===== src/rtl/asteroid_mover.sv =====
// asteroid_mover: motion and lifecycle controller for one asteroid slot.
// It requests spawn parameters, latches them, and steps the position once per
// video frame. The asteroid is retired when it leaves the screen or is hit,
// and a new spawn is requested after a hold-off.
// Optional feature: define ASTEROID_WRAP_EN so that an asteroid leaving the
// screen wraps to the opposite edge instead of despawning.
module asteroid_mover #(
    parameter int SCR_W          = 640,
    parameter int SCR_H          = 480,
    parameter int RESPAWN_FRAMES = 60,
    parameter int EXPLODE_FRAMES = 16
) (
    input  logic        iClk,
    input  logic        iRst,
    input  logic        iFrameTick,
    input  logic [2:0]  iDir,
    input  logic [10:0] iPosX,
    input  logic [10:0] iPosY,
    input  logic [1:0]  iSize,
    input  logic        iSpawn,
    input  logic        iHit,
    output logic [10:0] oPosX,
    output logic [10:0] oPosY,
    output logic [1:0]  oSize,
    output logic        oAlive,
    output logic        oExploding,
    output logic        oReqSpawn,
    output logic        oHitPulse
);

    typedef enum logic [1:0] {
        WAIT    = 2'd0,
        REQ     = 2'd1,
        ACTIVE  = 2'd2,
        EXPLODE = 2'd3
    } state_t;

    localparam logic [10:0] MAX_X       = 11'(SCR_W);
    localparam logic [10:0] MAX_Y       = 11'(SCR_H);
    localparam logic [7:0]  RESPAWN_CNT = 8'(RESPAWN_FRAMES);
    localparam logic [7:0]  EXPLODE_CNT = 8'(EXPLODE_FRAMES);
`ifdef ASTEROID_WRAP_EN
    localparam logic [10:0] SPAN_X      = 11'(SCR_W + 1);
    localparam logic [10:0] SPAN_Y      = 11'(SCR_H + 1);
`endif

    state_t      state_reg;
    logic [7:0]  cnt_reg;
    logic [2:0]  dir_reg;
    logic [10:0] pos_x_reg;
    logic [10:0] pos_y_reg;
    logic [1:0]  size_reg;
    logic        hit_pulse_reg;

    logic [10:0] speed;
    logic        x_pos_dir;
    logic        x_neg_dir;
    logic        y_pos_dir;
    logic        y_neg_dir;
    logic [10:0] step_x;
    logic [10:0] step_y;
    logic        off_x;
    logic        off_y;
`ifdef ASTEROID_WRAP_EN
    logic [10:0] wrap_x;
    logic [10:0] wrap_y;
`endif

    // Candidate position one frame ahead, computed from the latched direction.
    // Underflow wraps modulo 2048 and so lands above the legal range.
    always_comb begin
        speed     = 11'(size_reg) + 11'd1;
        x_pos_dir = 1'b0;
        x_neg_dir = 1'b0;
        y_pos_dir = 1'b0;
        y_neg_dir = 1'b0;
        case (dir_reg)
            3'd0: y_neg_dir = 1'b1;
            3'd1: begin x_pos_dir = 1'b1; y_neg_dir = 1'b1; end
            3'd2: x_pos_dir = 1'b1;
            3'd3: begin x_pos_dir = 1'b1; y_pos_dir = 1'b1; end
            3'd4: y_pos_dir = 1'b1;
            3'd5: begin x_neg_dir = 1'b1; y_pos_dir = 1'b1; end
            3'd6: x_neg_dir = 1'b1;
            default: begin x_neg_dir = 1'b1; y_neg_dir = 1'b1; end
        endcase
        step_x = pos_x_reg;
        if (x_pos_dir)
            step_x = pos_x_reg + speed;
        else if (x_neg_dir)
            step_x = pos_x_reg - speed;
        step_y = pos_y_reg;
        if (y_pos_dir)
            step_y = pos_y_reg + speed;
        else if (y_neg_dir)
            step_y = pos_y_reg - speed;
        off_x = (step_x > MAX_X);
        off_y = (step_y > MAX_Y);
`ifdef ASTEROID_WRAP_EN
        // Re-enter from the opposite edge; 11-bit arithmetic gives the modulo.
        wrap_x = x_neg_dir ? (step_x + SPAN_X) : (step_x - SPAN_X);
        wrap_y = y_neg_dir ? (step_y + SPAN_Y) : (step_y - SPAN_Y);
`endif
    end

    // Lifecycle state machine with registered position, size and hit pulse.
    always_ff @(posedge iClk or negedge iRst) begin
        if (!iRst) begin
            state_reg     <= WAIT;
            cnt_reg       <= 8'd0;
            dir_reg       <= 3'd0;
            pos_x_reg     <= 11'd0;
            pos_y_reg     <= 11'd0;
            size_reg      <= 2'd0;
            hit_pulse_reg <= 1'b0;
        end else begin
            hit_pulse_reg <= 1'b0;
            case (state_reg)
                WAIT: begin
                    if (iFrameTick) begin
                        if (cnt_reg + 8'd1 == RESPAWN_CNT) begin
                            cnt_reg   <= 8'd0;
                            state_reg <= REQ;
                        end else begin
                            cnt_reg <= cnt_reg + 8'd1;
                        end
                    end
                end
                REQ: begin
                    if (iSpawn) begin
                        dir_reg   <= iDir;
                        pos_x_reg <= iPosX;
                        pos_y_reg <= iPosY;
                        size_reg  <= iSize;
                        state_reg <= ACTIVE;
                    end
                end
                ACTIVE: begin
                    // A hit takes priority over a move in the same cycle.
                    if (iHit) begin
                        hit_pulse_reg <= 1'b1;
                        cnt_reg       <= 8'd0;
                        state_reg     <= EXPLODE;
                    end else if (iFrameTick) begin
`ifdef ASTEROID_WRAP_EN
                        pos_x_reg <= off_x ? wrap_x : step_x;
                        pos_y_reg <= off_y ? wrap_y : step_y;
`else
                        // Leaving the screen keeps the last on-screen position.
                        if (off_x || off_y) begin
                            cnt_reg   <= 8'd0;
                            state_reg <= WAIT;
                        end else begin
                            pos_x_reg <= step_x;
                            pos_y_reg <= step_y;
                        end
`endif
                    end
                end
                default: begin
                    if (iFrameTick) begin
                        if (cnt_reg + 8'd1 == EXPLODE_CNT) begin
                            cnt_reg   <= 8'd0;
                            state_reg <= WAIT;
                        end else begin
                            cnt_reg <= cnt_reg + 8'd1;
                        end
                    end
                end
            endcase
        end
    end

    assign oPosX      = pos_x_reg;
    assign oPosY      = pos_y_reg;
    assign oSize      = size_reg;
    assign oAlive     = (state_reg == ACTIVE);
    assign oExploding = (state_reg == EXPLODE);
    assign oReqSpawn  = (state_reg == REQ);
    assign oHitPulse  = hit_pulse_reg;

endmodule


===== config.mk =====
export PLATFORM = ihp-sg13g2
export DESIGN_NAME = asteroid_mover
export DESIGN_NICKNAME = d
export VERILOG_FILES = /design/src/rtl/asteroid_mover.sv
export SDC_FILE = /design/constraint.sdc
export NUM_CORES = 1
export LEC_CHECK = 0
export BUFFER_PORTS_ARGS = -buffer_cell sg13g2_buf_2
export CAP_MARGIN = 30
export CELL_PAD_IN_SITES_DETAIL_PLACEMENT = 1
export CELL_PAD_IN_SITES_GLOBAL_PLACEMENT = 1
export CORE_UTILIZATION = 45
export DETAILED_ROUTE_END_ITERATION = 8
export PLACE_DENSITY = 0.91
export SETUP_SLACK_MARGIN = 0.4
export SYNTH_ARGS = -nofsm -noshare
export SYNTH_HDL_FRONTEND = slang
export SYNTH_SLANG_ARGS = --single-unit

===== constraint.sdc =====
create_clock -name iClk -period 2.1 [get_ports iClk]
set_input_delay 0.42 -clock iClk [delete_from_list [all_inputs] [get_ports iClk]]
set_output_delay 0.42 -clock iClk [all_outputs]
set_load 0.01 [all_outputs]

==> results of run 1 <==
what timing repair did:
| item | CTS | global route |
|---|---|---|
| setup endpoints to repair | 32 | 32 |
| resized for setup | 40 | 40 |
| endpoints found under the hold margin | 0 | 0 |
| pin swaps | 39 | 32 |
| setup buffers | 59 | 29 |
worst min-delay path: stages:
cell,delay (ns)
buf_2,0.06
nand2_1,0.03
o21ai_1,0.04
per-layer routing:
layer | global-route usage | up-vias | share of wire
Metal1 | - | 2037 | -
Metal4 | 0.0183 | 6 | 0.14
Metal2 | 0.327 | 2238 | 0.49
Metal3 | 0.146 | 422 | 0.37
Metal5 | 0 | - | 0.00031
area by class of cell:
class | instances | area (um^2)
inverter | 24 | 145
multi-input combinational | 376 | 3880
clock inverter | 2 | 10.9
timing repair buffer | 195 | 1850
clock buffer | 14 | 167
sequential | 38 | 1880
fill | 997 | 5400
final timing paths:
path,from,end,slack (ns),cells after the start
max,dir_reg[2]$_DFFE_PN0P_,oPosY[8]$_DFFE_PN0P_,-0.15,14
min,iSize[0],oSize[0]$_DFFE_PN0P_,0.34,3
max reg2reg,dir_reg[2]$_DFFE_PN0P_,oPosY[8]$_DFFE_PN0P_,-0.15,14
min reg2reg,oPosX[10]$_DFFE_PN0P_,oPosX[10]$_DFFE_PN0P_,0.36,2
max in group asynchronous,iRst,oPosY[3]$_DFFE_PN0P_,1.16,3
min in group asynchronous,iRst,cnt_reg[2]$_DFFE_PN0P_,0.36,1
kinds of logic (layout without fill, tap and decap cells):
group | Yosys count | in the layout
buffers and inverters | 68 | 235
muxes | 16 | 16
xor gates and xnor gates | 13 | 13
DFF | 38 | 38
AOI/OAI and AO/OA | 107 | 107
and+or+nand+nor | 240 | 240
through the flow:
stage / setup WS, ns / setup TNS [ns] / hold slack [ns] / utilization
after floorplan: 0.364 / 0 / 0.311 / -
after global placement: 0.167 / 0 / 0.327 / 0.500
after detailed placement: 0.0679 / 0 / 0.333 / 0.500
after CTS: 0.223 / 0 / 0.333 / 0.565
after global routing: -0.188 / -2.60 / 0.325 / 0.595
final: -0.150 / -1.71 / 0.340 / 0.595
synthesized netlist by cell type, drive strengths merged:
| library cell | n | share of area |
|---|---|---|
| nor3 | 18 | 0.028 |
| nand4 | 13 | 0.023 |
| and4 | 4 | 0.0093 |
| a21oi | 22 | 0.035 |
| nand2 | 42 | 0.050 |
| nand3b | 6 | 0.012 |
| nor2 | 49 | 0.057 |
| nand2b | 19 | 0.028 |
| nand3 | 39 | 0.057 |
| xnor2 | 9 | 0.021 |
| a221oi | 6 | 0.014 |
| or2 | 17 | 0.025 |
| o21ai | 44 | 0.064 |
| nor2b | 6 | 0.0087 |
| buf | 44 | 0.082 |
| inv | 24 | 0.022 |
| or4 | 1 | 0.0023 |
| a21o | 16 | 0.033 |
| xor2 | 4 | 0.0093 |
| a22oi | 19 | 0.033 |
| and2 | 11 | 0.016 |
| and3 | 3 | 0.0061 |
| mux2 | 16 | 0.046 |
| or3 | 3 | 0.0061 |
| dfrbpq | 38 | 0.30 |
| nor4 | 9 | 0.016 |
power breakdown:
group          switching [W]  internal (W)  total [W]
registers           0.000335       0.00138    0.00172
logic                0.00174       0.00128    0.00302
clock network       0.000208      0.000187   0.000395
==> flow_metrics.py, run 1 <==
metrics = {
    "setup_path": {
        "critPathArrivalTime_ns": 2.34,
        "crit_slowest_cell": "dfrbpq_2",
        "crit_buf_inv": 4,
        "endpoint_kind": "flip-flop",
        "crit_chain": "nor2b_2 -> nand4_1 -> buf_2 -> nor4_2 -> o21ai_1 -> xnor2_1 -> or2_1 -> nor3_2 -> a21oi_2 -> buf_8 -> buf_16 -> buf_16 -> nand2_1 -> nand3_1",
        "crit_family": "simple AND/OR/NAND/NOR gates",
        "path_class": "reg2reg",
        "startpoint_type": "flip-flop",
        "cp_common_cell": "buf_16",
        "required_ns": 2.19,
        "worst_path_largest_cell_delay_ns": 0.26,
        "crit_fanout": 7,
    },
    "timing": {
        "slew_headroom": 0.874,
        "drv_fanout": 0,
        "rsz0062_at_grt": "yes",
        "period_share": 1.07,
        "maxSlewViolCount": 0,
        "fin_crit_ns": 2.25,
        "clock.fmax_mhz": 444,
        "clock_skew_ns": 0.0118,
        "setup_viol": 25,
        "setup_ws_ns": -0.150,
        "worst_pin_slew_ns": 0.316,
        "finalHoldViolCount": 0,
    },
    "grt": {
        "antenna_found_initial": 0,
        "grt_pass1_vias": 4263,
        "gr-usage-all-layers": 0.116,
        "overflow": 0,
        "grt_pass1_wl_um": 30900,
        "grt_max_degree": 9,
    },
    "final_layout": {
        "area_growth_pct": 27.0,
        "final_nets": 676,
        "drive_above_1_share": 0.248,
        "mostFrequentLayoutCells": "buf_1, buf_2, nor2_1, o21ai_1, nand3_1",
        "final_cells": 649,
        "layout_commonest_cell": "buf_1",
        "final_area_um2": 7940,
        "num_antenna_cells": 0,
    },
    "routing": {
        "drtIter0Drc": 620,
        "wl_metal3_um": 8390,
        "wl_metal2_um": 11100,
        "finalWirelength_um": 22700,
        "first_pass_iters": 5,
        "via_count": 4703,
        "drc": 0,
        "vias_per_cell": 7.25,
        "wl_per_cell_um": 34.9,
        "wl_metal4_um": 3210,
        "ant_nets": 0,
    },
    "yosys": {
        "yosysSeqAreaShare": 0.298,
        "yosys.area_share.xor_xnor": 0.0302,
        "synth-simple-area-share": 0.343,
        "synth_warnings": 1,
        "syn_area_per_cell_um2": 13.0,
        "syn_area_um2": 6250,
        "synth.distinct_cells": 36,
        "synth_mux_area_frac": 0.0464,
        "syn-num-nets": 514,
        "synth_seq_cells": 38,
        "synth_compound_area_frac": 0.179,
        "synth_comb_area_leader": "simple AND/OR/NAND/NOR gates",
        "netlist_instances": 482,
    },
    "floorplanning": {
        "nWellTaps": 0,
        "rows": 30,
        "io_pins": 60,
        "coreArea_um2": 13300,
        "die_x_um": 153,
        "dieArea_um2": 23400,
        "start_util": 0.469,
        "die_y_um": 153,
    },
    "clock_tree": {
        "ctsLongestPathBuffers": 2,
        "clockRootBuffer": "buf_4",
        "clk_latency_ns": 0.24,
        "postCtsHoldBufs": 0,
        "cts.clk_slew.worst_paths_ns": 0.05,
        "cts-buffers-inserted": 9,
        "clock_sinks": 38,
        "cts_tree": "done",
        "ctsHtreeMaxLevel": 3,
    },
    "placement": {
        "port_buffers": 59,
        "post-dp-hpwl_um": 12100,
        "globalplace.congestion": 0.516,
        "dpl.cell_count": 545,
        "place_area_um2": 6670,
    },
    "outcome": {
        "violations": "setup timing",
        "status": "finished, violations left",
    },
    "power": {
        "leakage_nw": 303,
        "power_density_nw_per_um2": 647,
        "ir_worst_vdd_v": 0.00654,
        "p_total_w": 0.00513,
    },
    "flow_run": {
        "maxCapViolations": 0,
    },
    "worst_hold_path": {
        "hold_class": "in2reg",
    },
}
Note: power is estimated with default switching activity, not from simulation.
==> run 2, diff against run 1 <==
--- a/config.mk
+++ b/config.mk
@@ -9,6 +9,8 @@
 export CAP_MARGIN = 30
 export CELL_PAD_IN_SITES_DETAIL_PLACEMENT = 1
 export CELL_PAD_IN_SITES_GLOBAL_PLACEMENT = 1
+export CORE_ASPECT_RATIO = 0.5
+export CORE_MARGIN = 22
 export CORE_UTILIZATION = 45
 export DETAILED_ROUTE_END_ITERATION = 8
 export PLACE_DENSITY = 0.91
==> flow_metrics.py, run 2 (synthesis results as in run 1) <==
metrics = {
    "outcome": {
        "status": "finished, violations left",
        "violations": "setup timing",
    },
    "timing": {
        "clock.fmax_mhz": 456,
        "period_share": 1.04,
        "finalHoldViolCount": 0,
        "rsz0062_at_grt": "yes",
        "timing.hold.ws_ns": 0.344,
        "worst_pin_slew_ns": 0.323,
        "maxSlewViolCount": 0,
        "setup_ws_ns": -0.0942,
        "drv_fanout": 0,
        "slew_headroom": 0.871,
        "setup_viol": 30,
        "clock_skew_ns": 0.00724,
        "fin_crit_ns": 2.19,
    },
    "routing": {
        "first_pass_iters": 4,
        "finalWirelength_um": 23600,
        "ant_nets": 0,
        "drc": 0,
        "via_count": 4720,
        "wl_per_cell_um": 36.8,
        "vias_per_cell": 7.36,
        "drtIter0Drc": 460,
    },
    "placement": {
        "post-dp-hpwl_um": 12600,
        "globalplace.congestion": 0.514,
        "place_area_um2": 6770,
        "port_buffers": 59,
    },
    "final_layout": {
        "num-fill-cells": 981,
        "num_antenna_cells": 0,
        "drive_above_1_share": 0.218,
        "final_nets": 668,
        "fin_util": 0.596,
        "layout_commonest_cell": "buf_1",
        "area_growth_pct": 26.0,
        "final_area_um2": 7880,
        "mostFrequentLayoutCells": "buf_1, buf_2, nor2_1, o21ai_1, nand3_1",
    },
    "setup_path": {
        "crit_fanout": 6,
        "critPathArrivalTime_ns": 2.23,
        "required_ns": 2.14,
        "path_class": "reg2reg",
        "endpoint_kind": "flip-flop",
        "startpoint_type": "flip-flop",
    },
    "clock_tree": {
        "clockRootBuffer": "buf_8",
        "cts-buffers-inserted": 9,
        "ctsHtreeMaxLevel": 3,
        "ctsLongestPathBuffers": 2,
        "cts_tree": "done",
        "clk_latency_ns": 0.18,
        "cts.clk_slew.worst_paths_ns": 0.03,
        "clock_sinks": 38,
    },
    "floorplanning": {
        "coreArea_um2": 13200,
        "rows": 21,
        "nWellTaps": 0,
        "dieArea_um2": 26800,
        "die_x_um": 211,
        "start_util": 0.473,
        "io_pins": 60,
        "die_y_um": 127,
    },
    "power": {
        "p_total_w": 0.00524,
        "ir_worst_vdd_v": 0.00801,
        "leakage_nw": 297,
        "power_density_nw_per_um2": 665,
    },
    "grt": {
        "antenna_found_initial": 0,
        "grt_pass1_wl_um": 31500,
        "grt_pass1_vias": 4409,
        "grt_max_degree": 9,
        "gr-usage-all-layers": 0.102,
        "overflow": 0,
    },
    "flow_run": {
        "maxCapViolations": 0,
    },
    "worst_hold_path": {
        "hold_class": "reg2reg",
    },
}
==> run 2: cell types whose count changed in the layout (fill, tap and decap cells not counted), sizes merged <==
cell | previous run | this run
buf | 209 | 201
==> run 2: final cells by class <==
type | count | area [um^2] | area share
inverter | 24 | 143 | 0.0182
sequential | 38 | 1880 | 0.239
clock inverter | 2 | 10.9 | 0.00138
multi-input combinational | 376 | 3870 | 0.491
clock buffer | 14 | 249 | 0.0315
timing repair buffer | 187 | 1730 | 0.219
==> run 2: power breakdown <==
group / switching [W] / internal [W]
Clock: 0.000240 / 0.000345
Sequential: 0.000341 / 0.00138
Combinational: 0.00173 / 0.00121
Total: 0.00231 / 0.00293
==> run 2: final timing paths <==
check                                  startpoint                       end  slack, ns  cells past startpoint
max                        dir_reg[2]$_DFFE_PN0P_      oPosX[2]$_DFFE_PN0P_      -0.09                     14
min                        cnt_reg[3]$_DFFE_PN0P_    cnt_reg[3]$_DFFE_PN0P_       0.34                      1
max reg2reg                dir_reg[2]$_DFFE_PN0P_      oPosX[2]$_DFFE_PN0P_      -0.09                     14
min reg2reg                cnt_reg[3]$_DFFE_PN0P_    cnt_reg[3]$_DFFE_PN0P_       0.34                      1
max in group asynchronous                    iRst      oPosY[3]$_DFFE_PN0P_       1.01                      3
min in group asynchronous                    iRst  state_reg[1]$_DFFE_PN0P_       0.50                      1
==> run 2: timing repair <==
item                       in CTS  in global routing
setup buffers                  55                 16
gates resized for setup        40                 17
pin swaps                      38                 24
setup endpoints to repair      32                 32
hold buffers                    0                  0
==> run 2: metal layers <==
layer	part of all wire	GRT usage	wire, um	vias to the layer above
Metal1	-	-	-	2030
Metal2	0.47	0.266	11200	2273
Metal3	0.40	0.152	9340	400
Metal4	0.13	0.00600	2980	17
Metal5	0.0039	0.000387	93	-
==> run 2: critical path, stage by stage (launching register included) <==
cell      delay, ns
dfrbpq_2       0.24
buf_8          0.10
buf_1          0.08
buf_4          0.10
nor2_1         0.22
nor3_1         0.11
mux2_1         0.15
a221oi_1       0.24
o21ai_1        0.15
nor3_2         0.12
a21oi_2        0.14
buf_2          0.12
buf_8          0.09
buf_8          0.08
o21ai_1        0.11
==> run 2: through the flow <==
stage	setup TNS, ns	std cells	worst slack, ns
6_report	-1.50	641	-0.0942
5_1_grt	-4.08	641	-0.177
4_1_cts	0	625	0.184
3_5_place_dp	0	554	0.00919
3_3_place_gp	0	554	0.0903
2_1_floorplan	0	482	0.364
